**src/rtl/cipher_block_serializer_if.sv**
```systemverilog
// Encrypter-to-serializer block bus and serializer-to-link byte bus.
// Both sides use valid/ready. A transfer happens on a rising edge where valid and ready are both high. Valid, once raised, holds with stable payload until that transfer.
interface cipher_block_serializer_if #(
  parameter int BLK_W = 96
);
  logic             in_valid;
  logic             in_ready;
  logic [BLK_W-1:0] in_data;
  logic             out_valid;
  logic             out_ready;
  logic [7:0]       out_data;
  logic             out_sob;
  logic             out_eob;

  modport master (
    output in_valid, in_data, out_ready,
    input  in_ready, out_valid, out_data, out_sob, out_eob
  );

  modport slave (
    input  in_valid, in_data, out_ready,
    output in_ready, out_valid, out_data, out_sob, out_eob
  );
endinterface

```
**src/rtl/cipher_block_serializer.sv**
```systemverilog
// Buffers ciphertext blocks in a small FIFO and streams them MSB byte first with sob/eob markers.
// Define CIPHER_PARITY_EN to append an XOR parity byte (carrying eob) after every block.
module cipher_block_serializer #(
  parameter int BLK_W = 96,
  parameter int DEPTH = 2
) (
  input  logic                         Clk,
  input  logic                         Rst,
  cipher_block_serializer_if.slave     bus,
  output logic [15:0]                  blk_count,
  output logic [1:0]                   state_dbg
);
  localparam int NBYTES = BLK_W / 8;
  localparam int AW     = (DEPTH > 1) ? $clog2(DEPTH) : 1;
  localparam int IW     = (NBYTES > 1) ? $clog2(NBYTES) : 1;
  localparam logic [IW-1:0] LAST_IDX = IW'(NBYTES - 1);
  localparam logic [IW-1:0] PREV_IDX = IW'(NBYTES - 2);

`ifdef CIPHER_PARITY_EN
  typedef enum logic [1:0] {IDLE = 2'd0, SEND = 2'd1, PAR = 2'd2} state_t;
`else
  typedef enum logic [1:0] {IDLE = 2'd0, SEND = 2'd1} state_t;
`endif

  state_t              state;
  logic [BLK_W-1:0]    mem [DEPTH];
  logic [AW:0]         wr_ptr, rd_ptr;
  logic [BLK_W-9:0]    rem;
  logic [IW-1:0]       byte_idx;
  logic                full, empty, push, pop, blk_done;
  logic [BLK_W-1:0]    head;
`ifdef CIPHER_PARITY_EN
  logic [7:0]          par;
`endif

  // Extra pointer bit tells a full FIFO from an empty one when the indices match.
  assign empty        = (wr_ptr == rd_ptr);
  assign full         = (wr_ptr[AW-1:0] == rd_ptr[AW-1:0]) && (wr_ptr[AW] != rd_ptr[AW]);
  assign bus.in_ready = !full;
  assign push         = bus.in_valid && !full;
  assign head         = mem[rd_ptr[AW-1:0]];
  assign state_dbg    = state;

  always_comb begin
    blk_done = 1'b0;
    case (state)
`ifdef CIPHER_PARITY_EN
      PAR:     blk_done = bus.out_ready;
`else
      SEND:    blk_done = bus.out_ready && (byte_idx == LAST_IDX);
`endif
      default: blk_done = 1'b0;
    endcase
    pop = !empty && ((state == IDLE) || blk_done);
  end

  always_ff @(posedge Clk) begin
    if (push) mem[wr_ptr[AW-1:0]] <= bus.in_data;
  end

  always_ff @(posedge Clk) begin
    if (Rst) begin
      state         <= IDLE;
      wr_ptr        <= '0;
      rd_ptr        <= '0;
      rem           <= '0;
      byte_idx      <= '0;
      blk_count     <= '0;
      bus.out_valid <= 1'b0;
      bus.out_data  <= '0;
      bus.out_sob   <= 1'b0;
      bus.out_eob   <= 1'b0;
`ifdef CIPHER_PARITY_EN
      par           <= '0;
`endif
    end else begin
      if (push)     wr_ptr    <= wr_ptr + (AW+1)'(1);
      if (pop)      rd_ptr    <= rd_ptr + (AW+1)'(1);
      if (blk_done) blk_count <= blk_count + 16'd1;

      if (pop) begin
        // Load covers both the IDLE start and the gap-free hand-over at block end.
        state         <= SEND;
        rem           <= head[BLK_W-9:0];
        byte_idx      <= '0;
        bus.out_valid <= 1'b1;
        bus.out_data  <= head[BLK_W-1 -: 8];
        bus.out_sob   <= 1'b1;
`ifdef CIPHER_PARITY_EN
        bus.out_eob   <= 1'b0;
        par           <= '0;
`else
        bus.out_eob   <= (NBYTES == 1);
`endif
      end else begin
        case (state)
          SEND: if (bus.out_ready) begin
            if (byte_idx == LAST_IDX) begin
`ifdef CIPHER_PARITY_EN
              state         <= PAR;
              bus.out_data  <= par ^ bus.out_data;
              bus.out_sob   <= 1'b0;
              bus.out_eob   <= 1'b1;
`else
              state         <= IDLE;
              bus.out_valid <= 1'b0;
              bus.out_data  <= '0;
              bus.out_sob   <= 1'b0;
              bus.out_eob   <= 1'b0;
`endif
            end else begin
              rem           <= rem << 8;
              bus.out_data  <= rem[BLK_W-9 -: 8];
              byte_idx      <= byte_idx + IW'(1);
              bus.out_sob   <= 1'b0;
`ifdef CIPHER_PARITY_EN
              par           <= par ^ bus.out_data;
              bus.out_eob   <= 1'b0;
`else
              bus.out_eob   <= (byte_idx == PREV_IDX);
`endif
            end
          end
`ifdef CIPHER_PARITY_EN
          PAR: if (bus.out_ready) begin
            state         <= IDLE;
            bus.out_valid <= 1'b0;
            bus.out_data  <= '0;
            bus.out_sob   <= 1'b0;
            bus.out_eob   <= 1'b0;
          end
`endif
          default: state <= IDLE;
        endcase
      end
    end
  end
endmodule

```
**src/flat_wrapper.sv**
```systemverilog
// flat-port wrapper written by rule: the top's interface ports become plain ports
module cipher_block_serializer_flat 
#(
  parameter int BLK_W = 96,
  parameter int DEPTH = 2
)
  (Clk, Rst, blk_count, state_dbg, bus_in_valid, bus_in_data, bus_out_ready, bus_in_ready, bus_out_valid, bus_out_data, bus_out_sob, bus_out_eob);
  cipher_block_serializer_if #(.BLK_W(BLK_W)) bus_i ();
  input  logic Clk;
  input  logic Rst;
  output logic [15:0] blk_count;
  output logic [1:0] state_dbg;
  input wire logic [$bits(bus_i.in_valid)-1:0] bus_in_valid;
  input wire logic [$bits(bus_i.in_data)-1:0] bus_in_data;
  input wire logic [$bits(bus_i.out_ready)-1:0] bus_out_ready;
  output wire logic [$bits(bus_i.in_ready)-1:0] bus_in_ready;
  output wire logic [$bits(bus_i.out_valid)-1:0] bus_out_valid;
  output wire logic [$bits(bus_i.out_data)-1:0] bus_out_data;
  output wire logic [$bits(bus_i.out_sob)-1:0] bus_out_sob;
  output wire logic [$bits(bus_i.out_eob)-1:0] bus_out_eob;
  assign bus_i.in_valid = bus_in_valid;
  assign bus_i.in_data = bus_in_data;
  assign bus_i.out_ready = bus_out_ready;
  assign bus_in_ready = bus_i.in_ready;
  assign bus_out_valid = bus_i.out_valid;
  assign bus_out_data = bus_i.out_data;
  assign bus_out_sob = bus_i.out_sob;
  assign bus_out_eob = bus_i.out_eob;
  cipher_block_serializer #(.BLK_W(BLK_W), .DEPTH(DEPTH)) u_core (.Clk(Clk), .Rst(Rst), .bus(bus_i), .blk_count(blk_count), .state_dbg(state_dbg));
endmodule
```
**config.mk**
```make
export PLATFORM = ihp-sg13g2
export DESIGN_NAME = cipher_block_serializer_flat
export DESIGN_NICKNAME = d
export VERILOG_FILES = /design/src/rtl/cipher_block_serializer_if.sv /design/src/rtl/cipher_block_serializer.sv /design/src/flat_wrapper.sv
export SDC_FILE = /design/constraint.sdc
export NUM_CORES = 1
export LEC_CHECK = 0
export ABC_CLOCK_PERIOD_IN_PS = 1550
export BUFFER_PORTS_ARGS = -buffer_cell sg13g2_buf_2
export CAP_MARGIN = 30
export CORE_MARGIN = 24
export CORE_UTILIZATION = 45
export DETAILED_ROUTE_END_ITERATION = 12
export PLACE_DENSITY_LB_ADDON = 0.15
export SETUP_SLACK_MARGIN = 0.05
export SLEW_MARGIN = 20
export SYNTH_ARGS = -nofsm -noshare
export SYNTH_HDL_FRONTEND = slang
export SYNTH_SLANG_ARGS = --single-unit
```
**constraint.sdc**
```tcl
create_clock -name Clk -period 1.55 [get_ports Clk]
set_input_delay 0.3875 -clock Clk [delete_from_list [all_inputs] [get_ports Clk]]
set_output_delay 0.3875 -clock Clk [all_outputs]
set_load 0.1 [all_outputs]
```
==> results of run 1 <==
[power groups by stage]
stage | clock network, mW | logic [mW] | registers, mW
after floorplan | 0 | 6.70 | 17.1
after CTS | 6.64 | 9.42 | 17.1
final | 6.55 | 9.41 | 17.0
after global placement | 0 | 9.24 | 17.1
after global routing | 6.93 | 10.3 | 17.3
after detailed placement | 0 | 9.35 | 17.2
[layout by cell type (no fill, tap or decap), types with 3 or more instances in the layout]
cell type / Yosys / routed
a21oi_1: 19 / 19
tiehi: 1 / 317
and4_1: 8 / 8
or3_1: 3 / 3
nand4_1: 13 / 13
nor4_1: 4 / 4
and2_1: 4 / 4
xor2_1: 6 / 6
buf_2: 13 / 167
nand2b_1: 26 / 26
buf_4: 28 / 15
nor3_1: 19 / 19
dfrbpq_1: 317 / 315
xnor2_1: 5 / 5
nor2_1: 20 / 20
o21ai_1: 34 / 34
nor2b_1: 85 / 85
mux2_1: 285 / 285
nand2_1: 36 / 35
nand3_1: 28 / 28
buf_8: 18 / 36
a221oi_1: 167 / 167
buf_16: 6 / 41
inv_1: 94 / 94
buf_1: 67 / 143
[per-layer routing]
layer | track usage, % | vias up | share of wire [%]
Metal1 | - | 5907 | -
Metal2 | 18.5 | 4824 | 52
Metal3 | 13.2 | 128 | 46
Metal4 | 0.0239 | 0 | 1.7
Metal5 | 0 | - | 0
[sequential cells by signal, indices dropped and copies added (netlist names), named ones only]
register / flops
u_core.blk_count: 16
u_core.bus.out_sob: 1
u_core.bus.out_data: 8
u_core.rem: 88
u_core.state_dbg: 1
u_core.mem: 192
u_core.bus.out_eob: 1
u_core.wr_ptr: 2
u_core.byte_idx: 4
u_core.rd_ptr: 2
u_core.bus.out_valid: 1
[timing repair]
item	in CTS	in global routing
cloned	0	0
endpoints found under the setup margin	3	172
gates resized for setup	0	14
setup buffers	1	4
pin swaps	2	4
[worst max path at each step]
stage                      endpoint
2_1_floorplan  u_core.blk_count[11]
3_3_place_gp      u_core.mem[1][45]
3_5_place_dp         u_core.rem[43]
4_1_cts           u_core.mem[1][45]
5_1_grt              u_core.rem[67]
6_report               bus_in_ready
[kinds of logic (layout without fill, tap and decap cells)]
kind of cell	Yosys count	count (layout)	synth area share [%]
xor+xnor	11	11	0.563
other cells	2	318	0.0512
simple gates	252	252	8.06
compound gates	225	225	10.5
mux	285	285	18.2
buf+inv	226	496	7.83
flops	317	317	54.8
[metrics by stage]
| step | util (%) | hold slack, ns | TNS (ns) | cell area (sq um) | total power [mW] |
|---|---|---|---|---|---|
| final | 55.9 | 0.275 | 0 | 34400 | 33.0 |
| after global routing | 55.9 | 0.234 | 0 | 34400 | 34.6 |
| after floorplan | - | 0.287 | 0 | 30600 | 23.8 |
| after global placement | 52.4 | 0.291 | 0 | 32300 | 26.4 |
| after CTS | 55.8 | 0.240 | 0 | 34300 | 33.1 |
| after detailed placement | 52.4 | 0.308 | -0.0106 | 32300 | 26.5 |
[final cells by class]
type                    count  area, sq um  area share (%)
inverters                  94          512            1.49
multi-input cells         773        10600            30.8
repair buffers            352         3430            9.96
clock buffers              50         2050            5.96
tie cells                 318         2310            6.70
flip-flops and latches    317        15500            45.1
[worst register-to-register path: cells and delay by family, from the launching register on]
kind / cells / stage delay, ns
simple gates: 1 / 0.08
xor+xnor: 1 / 0.16
buf+inv: 4 / 0.61
compound gates: 2 / 0.20
flops: 1 / 0.21
==> results.json, run 1 <==
{
  "ctsHoldBuffers": 0,
  "dieArea_sq_um": 89400,
  "crit_family": "flip-flops",
  "fillCellCount": 3279,
  "critPathCaptureType": "primary output",
  "clock_sinks": 317,
  "yosysMostFrequentCell": "dfrbpq_1",
  "synthTopCellsByCount": "dfrbpq_1 (317), mux2_1 (285), a221oi_1 (167)",
  "crit_slowest_cell": "dfrbpq_1",
  "drc": 0,
  "hold_path_depth": 2,
  "yosys.area.top_type": "dfrbpq_1",
  "port-buffer-count": 128,
  "wl_microns": 53500,
  "p_leak_nw": 1910,
  "path_max_fanout": 4,
  "place_congestion": 0.509,
  "overflow": 0,
  "worstPathArrival_ns": 1.01,
  "ys_seq_area_share_pct": 54.8,
  "yosysWarnings": 1,
  "hold_viol": 0,
  "ant_nets": 0,
  "first_pass_iters": 7,
  "grt_start_max_net_pins": 9,
  "area_growth_pct": 21.4,
  "wl_metal3_microns": 24600,
  "yosys.cell_types.count": 34,
  "tapCellCount": 0,
  "chipWidth_microns": 299,
  "hold_end": "u_core.mem[0][34]",
  "rows": 65,
  "startpoint_type": "flop",
  "io_pins": 130,
  "fin_cells": 1904,
  "netlist_instances": 1318,
  "rsz0062_at_grt": "no",
  "reg2reg_to": "u_core.rem[60]",
  "synth_flop_cell": "dfrbpq_1",
  "path_class": "flop to primary output",
  "hp-class": "primary input to flop",
  "cp.depth": 3,
  "cts_tree": "done",
  "finalCritPeriodShare_pct": 90.1,
  "cts_buffers": 49,
  "drv_slew": 0,
  "p_seq_share_pct": 51.6,
  "slowest_delay_ns": 0.21,
  "grt_usage_pct": 7.79,
  "rr_startpoint": "u_core.rd_ptr[1]",
  "fp.dieH_microns": 299,
  "final_net_count": 2005,
  "cts_root_buf": "buf_8",
  "drt_iter0_markers": 511,
  "coreArea_sq_um": 61600,
  "yosys-top-cells-area": "dfrbpq_1 (55%), mux2_1 (18%), a221oi_1 (8.6%), nor2b_1 (2.7%), inv_1 (1.8%)",
  "fanout_violations": 0,
  "synth_area_per_cell_sq_um": 21.5,
  "p_int_mw": 24.8,
  "place_inst": 1849,
  "insertedDiodeCount": 0,
  "grt_pass1_vias": 11800,
  "cts_max_path_buffers": 3,
  "h-tree-depth": 3,
  "pwr_density_cell_nw_per_um2": 959,
  "maxCapViolCount": 0,
  "grt_pass1_wl_microns": 82100,
  "path_buf_inv": 1,
  "setup_ws_ns": 0.153,
  "clk_latency_ns": 0.31,
  "hold_start": "bus_in_data[34]",
  "viasPerCell": 5.70,
  "wl_per_cell_microns": 28.1,
  "slew_headroom_pct": 86.2,
  "ir_drop_uv": 12900,
  "worst_slew_pin_slew_ns": 0.347,
  "switchingPower_mw": 8.16,
  "reg2reg_depth": 8,
  "dp_hpwl_microns": 42400,
  "post-place-ws_ns": -0.0106,
  "vias": 10900,
  "r2r_slack_ns": 0.16,
  "drive_above_1_share_pct": 14.0,
  "antenna_found_initial": 0,
  "clkPwrFrac_pct": 19.9,
  "power_switching_share_pct": 24.7,
  "fmax_mhz": 716,
  "status": "finished, final reports clean",
  "synth-seq-cells": 317,
  "synth_area_sq_um": 28300,
  "p_comb_share_pct": 28.5,
  "synth.top_cell.area_share_pct": 54.8,
  "critPathLaunch": "u_core.rd_ptr[1]",
  "wl_metal4_microns": 889,
  "start_util_pct": 46.0,
  "cp.required_ns": 1.16,
  "fin_crit_ns": 1.40,
  "metal2_length_microns": 28100,
  "skew_ns": 0.00777,
  "setup_viol": 0,
  "worstPathCellList": "xor2_1 -> nand2_2 -> buf_2",
  "clk_transition_reported_paths_ns": 0.03
}
No activity file was read; power rests on OpenSTA's default activity.
==> inputs of run 2 (changes only) <==
--- a/config.mk
+++ b/config.mk
@@ -5,7 +5,7 @@
 export SDC_FILE = /design/constraint.sdc
 export NUM_CORES = 1
 export LEC_CHECK = 0
-export ABC_CLOCK_PERIOD_IN_PS = 1550
+export ABC_CLOCK_PERIOD_IN_PS = 1400
 export BUFFER_PORTS_ARGS = -buffer_cell sg13g2_buf_2
 export CAP_MARGIN = 30
 export CORE_MARGIN = 24
==> constraint.sdc (replaced) <==
create_clock -name Clk -period 1.4 [get_ports Clk]
set_input_delay 0.35 -clock Clk [delete_from_list [all_inputs] [get_ports Clk]]
set_output_delay 0.35 -clock Clk [all_outputs]
set_load 0.1 [all_outputs]
==> run 2 against run 1 <==
Net effect:
- final area is 2.7% higher
- combinational power rose by 23%
- sequential cell count stayed put
- largest power group unchanged
- largest cell class unchanged
- hold slack got worse by 0.036 ns
==> results.json, run 2 (synthesis results as in run 1) <==
{
  "status": "finished, final reports clean",
  "fp.dieH_microns": 299,
  "io_pins": 130,
  "place_inst": 1876,
  "design_area_sq_um": 35300,
  "multiInputGateArea_sq_um": 10600,
  "r2r_slack_ns": 0.07,
  "maxCapViolCount": 0,
  "cts_tree": "done",
  "fin_crit_ns": 1.33,
  "dieArea_sq_um": 89400,
  "hold_ws_ns": 0.238,
  "area_growth_pct": 24.7,
  "tns_ns": 0,
  "critPathCaptureType": "flop",
  "hp-class": "primary input to flop",
  "coreArea_sq_um": 61600,
  "final_net_count": 2050,
  "fillCellCount": 3187,
  "clk_transition_reported_paths_ns": 0.03,
  "cts_root_buf": "buf_8",
  "skew_ns": 0.00556,
  "cts_buffers": 49,
  "viasPerCell": 5.68,
  "cp.required_ns": 1.59,
  "first_pass_iters": 4,
  "post-place-ws_ns": -0.217,
  "vias": 11100,
  "reg2reg_depth": 9,
  "place_congestion": 0.510,
  "h-tree-depth": 3,
  "finalCritPeriodShare_pct": 94.7,
  "drive_above_1_share_pct": 16.4,
  "rr_startpoint": "u_core.rd_ptr[1]",
  "wl_microns": 54200,
  "setup_ws_ns": 0.0743,
  "total_power_mw": 37.7,
  "port-buffer-count": 128,
  "chipWidth_microns": 299,
  "ir_drop_uv": 15800,
  "drc": 0,
  "rows": 65,
  "grt_usage_pct": 7.86,
  "clk_latency_ns": 0.31,
  "start_util_pct": 46.0,
  "path_max_fanout": 7,
  "pwr_density_cell_nw_per_um2": 1070,
  "clock_sinks": 317,
  "rsz0062_at_grt": "yes",
  "wl_per_cell_microns": 27.8,
  "insertedDiodeCount": 0,
  "critPathLaunch": "u_core.rd_ptr[1]",
  "regArea_sq_um": 15600,
  "drv_slew": 0,
  "worstPathArrival_ns": 1.51,
  "ant_nets": 0,
  "fin_cells": 1949,
  "grt_start_max_net_pins": 9,
  "largest_register_ffs": 192,
  "final_util_pct": 57.4,
  "dp_hpwl_microns": 42500,
  "path_class": "flop to flop",
  "place_area_sq_um": 32800,
  "tapCellCount": 0,
  "fanout_violations": 0,
  "drt_iter0_markers": 499,
  "grt_pass1_wl_microns": 82900,
  "reg2reg_to": "u_core.rem[5]",
  "p_leak_nw": 1880,
  "final_common_cell": "tiehi",
  "overflow": 0,
  "final_cell_mix": "tiehi (317), dfrbpq_1 (304), mux2_1 (285)",
  "setup_viol": 0,
  "worst_slew_pin_slew_ns": 0.276,
  "cts_max_path_buffers": 3,
  "fmax_mhz": 754,
  "hold_viol": 0,
  "startpoint_type": "flop",
  "antenna_found_initial": 0,
  "grt_pass1_vias": 11900,
  "slew_headroom_pct": 89.0,
  "cp-endpoint": "u_core.rem[5]"
}
run 2: worst max-delay path, cell delays in order (launching register included):
cell and delay (ns):
dfrbpq_2 0.20, xnor2_1 0.18, buf_2 0.17, nand2_2 0.06
o21ai_1 0.06, buf_2 0.14, buf_2 0.10, buf_8 0.08
buf_16 0.07, mux2_1 0.15
run 2: worst min-delay path by stage:
stage,startpoint,to,slack [ns],depth (start not counted)
floorplan,u_core.rem[36],u_core.rem[36],0.29,2
global placement,u_core.bus.out_valid,u_core.bus.out_valid,0.29,2
detailed placement,u_core.bus.out_valid,u_core.bus.out_valid,0.30,2
CTS,bus_in_data[56],u_core.mem[0][56],0.20,2
global route,bus_in_data[62],u_core.mem[1][62],0.19,2
finish,bus_in_data[72],u_core.mem[0][72],0.24,2
run 2: layer usage:
layer   track usage, %  wire [microns]
Metal3            13.1           24600
Metal5               0               9
Metal4          0.0144             688
Metal2            18.9           28900
run 2: final cells by class:
| class | instances | share of cell area, % |
|---|---|---|
| Clock buffer | 50 | 5.80 |
| Timing Repair Buffer | 397 | 12.2 |
| Multi-Input combinational cell | 773 | 30.0 |
| Inverter | 94 | 1.45 |
| Sequential cell | 317 | 44.0 |
| Tie cell | 318 | 6.53 |
run 2: report_power, final:
part,switching (mW),internal [mW],total [mW]
clock,2.60,4.66,7.26
combinational,5.38,6.23,11.6
sequential,1.29,17.6,18.9
run 2: timing repair:
item                                    4_1_cts  5_1_grt
gates resized for setup                      10       56
gates cloned                                  0        0
endpoints found under the setup margin       71      131
hold buffers                                  0        0
pin swaps                                     4       24
setup buffers                                 3       20
==> inputs of run 3 (changes only) <==
--- a/config.mk
+++ b/config.mk
@@ -5,7 +5,7 @@
 export SDC_FILE = /design/constraint.sdc
 export NUM_CORES = 1
 export LEC_CHECK = 0
-export ABC_CLOCK_PERIOD_IN_PS = 1400
+export ABC_CLOCK_PERIOD_IN_PS = 1100
 export BUFFER_PORTS_ARGS = -buffer_cell sg13g2_buf_2
 export CAP_MARGIN = 30
 export CORE_MARGIN = 24
==> constraint.sdc (replaced) <==
create_clock -name Clk -period 1.1 [get_ports Clk]
set_input_delay 0.275 -clock Clk [delete_from_list [all_inputs] [get_ports Clk]]
set_output_delay 0.275 -clock Clk [all_outputs]
set_load 0.05 [all_outputs]
==> run 3 against run 2 <==
Net effect:
- the flow now finishes with violations (negative setup slack)
- first-iteration DRC count rose by 28%
- critical endpoint is now u_core.mem[0][27]
- via count increased by 2.6%
- sequential cell count did not move
- clock power up 27%
- critical path depth fell by 1
- register-to-register slack worse by 0.21 ns
- die area is the same
- combinational power increased by 47%
- maximum frequency increased by 7.5%
- global-route usage grew 0.32 points
- hold slack worse by 0.077 ns
==> results.json, run 3 (synthesis results as in run 1) <==
{
  "status": "finished with violations",
  "failed_checks": "negative setup slack",
  "final_cell_mix": "tiehi (317), dfrbpq_1 (300), mux2_1 (285)",
  "drive_above_1_share_pct": 20.9,
  "antenna_found_initial": 0,
  "skew_ns": 0.0101,
  "coreArea_sq_um": 61600,
  "fin_cells": 1994,
  "p_leak_nw": 1780,
  "start_util_pct": 46.0,
  "wl_microns": 56300,
  "vias": 11400,
  "worstPathArrival_ns": 1.41,
  "drc": 0,
  "slew_headroom_pct": 89.5,
  "insertedDiodeCount": 0,
  "cts_max_path_buffers": 3,
  "place_area_sq_um": 33900,
  "drv_slew": 0,
  "ant_nets": 0,
  "clk_transition_reported_paths_ns": 0.03,
  "setup_ws_ns": -0.133,
  "wl_metal4_microns": 1070,
  "crit_slowest_cell": "dfrbpq_2",
  "grt_start_max_net_pins": 9,
  "clk_latency_ns": 0.31,
  "ir_drop_uv": 15600,
  "port-buffer-count": 128,
  "path_buf_inv": 4,
  "crit_family": "buffers and inverters",
  "wl_metal3_microns": 24700,
  "critPathCaptureType": "flop",
  "setup_viol": 303,
  "place_inst": 1907,
  "dp_hpwl_microns": 43300,
  "cts_buffers": 49,
  "place_congestion": 0.510,
  "pwr_density_cell_nw_per_um2": 1310,
  "first_pass_iters": 5,
  "regArea_sq_um": 15600,
  "overflow": 0,
  "rsz0062_at_grt": "yes",
  "cp_common_cell": "buf_16",
  "metal2_length_microns": 30600,
  "area_growth_pct": 34.8,
  "final_common_cell": "tiehi",
  "hp-class": "primary input to flop",
  "final_net_count": 2095,
  "worstPathCellList": "xor2_1 -> o21ai_1 -> buf_1 -> nor2_2 -> buf_8 -> buf_16 -> buf_16 -> mux2_1",
  "largest_register_ffs": 192,
  "hold_viol": 0,
  "dieArea_sq_um": 89400,
  "worst_slew_pin_slew_ns": 0.263,
  "path_max_fanout": 7,
  "h-tree-depth": 3,
  "maxCapViolCount": 0,
  "ctsHoldBuffers": 0,
  "multiInputGateArea_sq_um": 10700,
  "grt_pass1_wl_microns": 85900,
  "fp.dieH_microns": 299,
  "grt_usage_pct": 8.17,
  "io_pins": 130,
  "path_class": "flop to flop",
  "cp.required_ns": 1.28,
  "fillCellCount": 2988,
  "wl_per_cell_microns": 28.3,
  "cts_root_buf": "buf_8",
  "design_area_sq_um": 38200,
  "fin_crit_ns": 1.23,
  "slowest_delay_ns": 0.20,
  "grt_pass1_vias": 12200,
  "fmax_mhz": 811,
  "cts_tree": "done",
  "startpoint_type": "flop",
  "chipWidth_microns": 299,
  "tapCellCount": 0,
  "finalCritPeriodShare_pct": 112,
  "drt_iter0_markers": 637,
  "rows": 65,
  "viasPerCell": 5.70,
  "fanout_violations": 0,
  "clock_sinks": 317
}
run 3: cell types whose count changed in the layout (fill, tap and decap cells not counted), moves of 6 or more:
cell	delta
nor3_2	+6
buf_2	-13
buf_16	+48
nor3_1	-6
buf_1	-33
buf_8	+35
buf_4	+8
run 3: worst reg2reg max path, stage by stage (launching register included):
cell,delay (ns)
dfrbpq_2,0.20
xor2_1,0.13
o21ai_1,0.11
buf_1,0.10
nor2_2,0.09
buf_8,0.14
buf_16,0.10
buf_16,0.07
mux2_1,0.17
run 3: area by class of cell:
cell class	instances	area share [%]
tie	318	6.04
multi-input combinational	773	28.0
timing repair buffer	442	18.5
inverter	94	1.34
sequential	317	40.7
clock buffer	50	5.37
run 3: through the flow:
step | setup WS (ns) | total power [mW] | hold slack (ns) | utilization (%) | setup TNS, ns
3_5_place_dp | -0.303 | 38.8 | 0.295 | 55.0 | -32.23
6_report | -0.133 | 50.2 | 0.161 | 62.1 | -22.52
5_1_grt | -0.223 | 52.5 | 0.111 | 62.1 | -46.88
3_3_place_gp | -0.230 | 38.4 | 0.291 | 55.0 | -31.69
4_1_cts | -0.181 | 50.1 | 0.122 | 61.5 | -22.06
2_1_floorplan | -0.0981 | 33.7 | 0.287 | - | -13.12
run 3: power breakdown:
group | switching, mW | total (mW) | internal, mW
sequential | 1.64 | 24.0 | 22.4
clock | 3.30 | 9.23 | 5.93
combinational | 6.97 | 17.0 | 9.99
total | 11.9 | 50.2 | 38.3
run 3: layer usage:
layer	GRT usage, %	vias to the layer above	share of wire [%]
Metal3	13.0	157	44
Metal2	20.2	5098	54
Metal1	-	6108	-
Metal5	0	-	0
Metal4	0.254	0	1.9
run 3: worst paths after layout:
kind,startpoint,endpoint,slack (ns),cells after the start
hold / removal,bus_in_data[14],u_core.mem[0][14],0.16,2
setup reg to reg,u_core.rd_ptr[0],u_core.mem[0][27],-0.13,8
hold reg to reg,u_core.bus.out_valid,u_core.bus.out_valid,0.30,2
setup / recovery,u_core.rd_ptr[0],u_core.mem[0][27],-0.13,8
run 3: timing repair:
action,CTS,global route
setup buffers,34,14
gates resized for setup,140,49
endpoints found under the setup margin,312,327
pin swaps,53,30
gates cloned,0,0
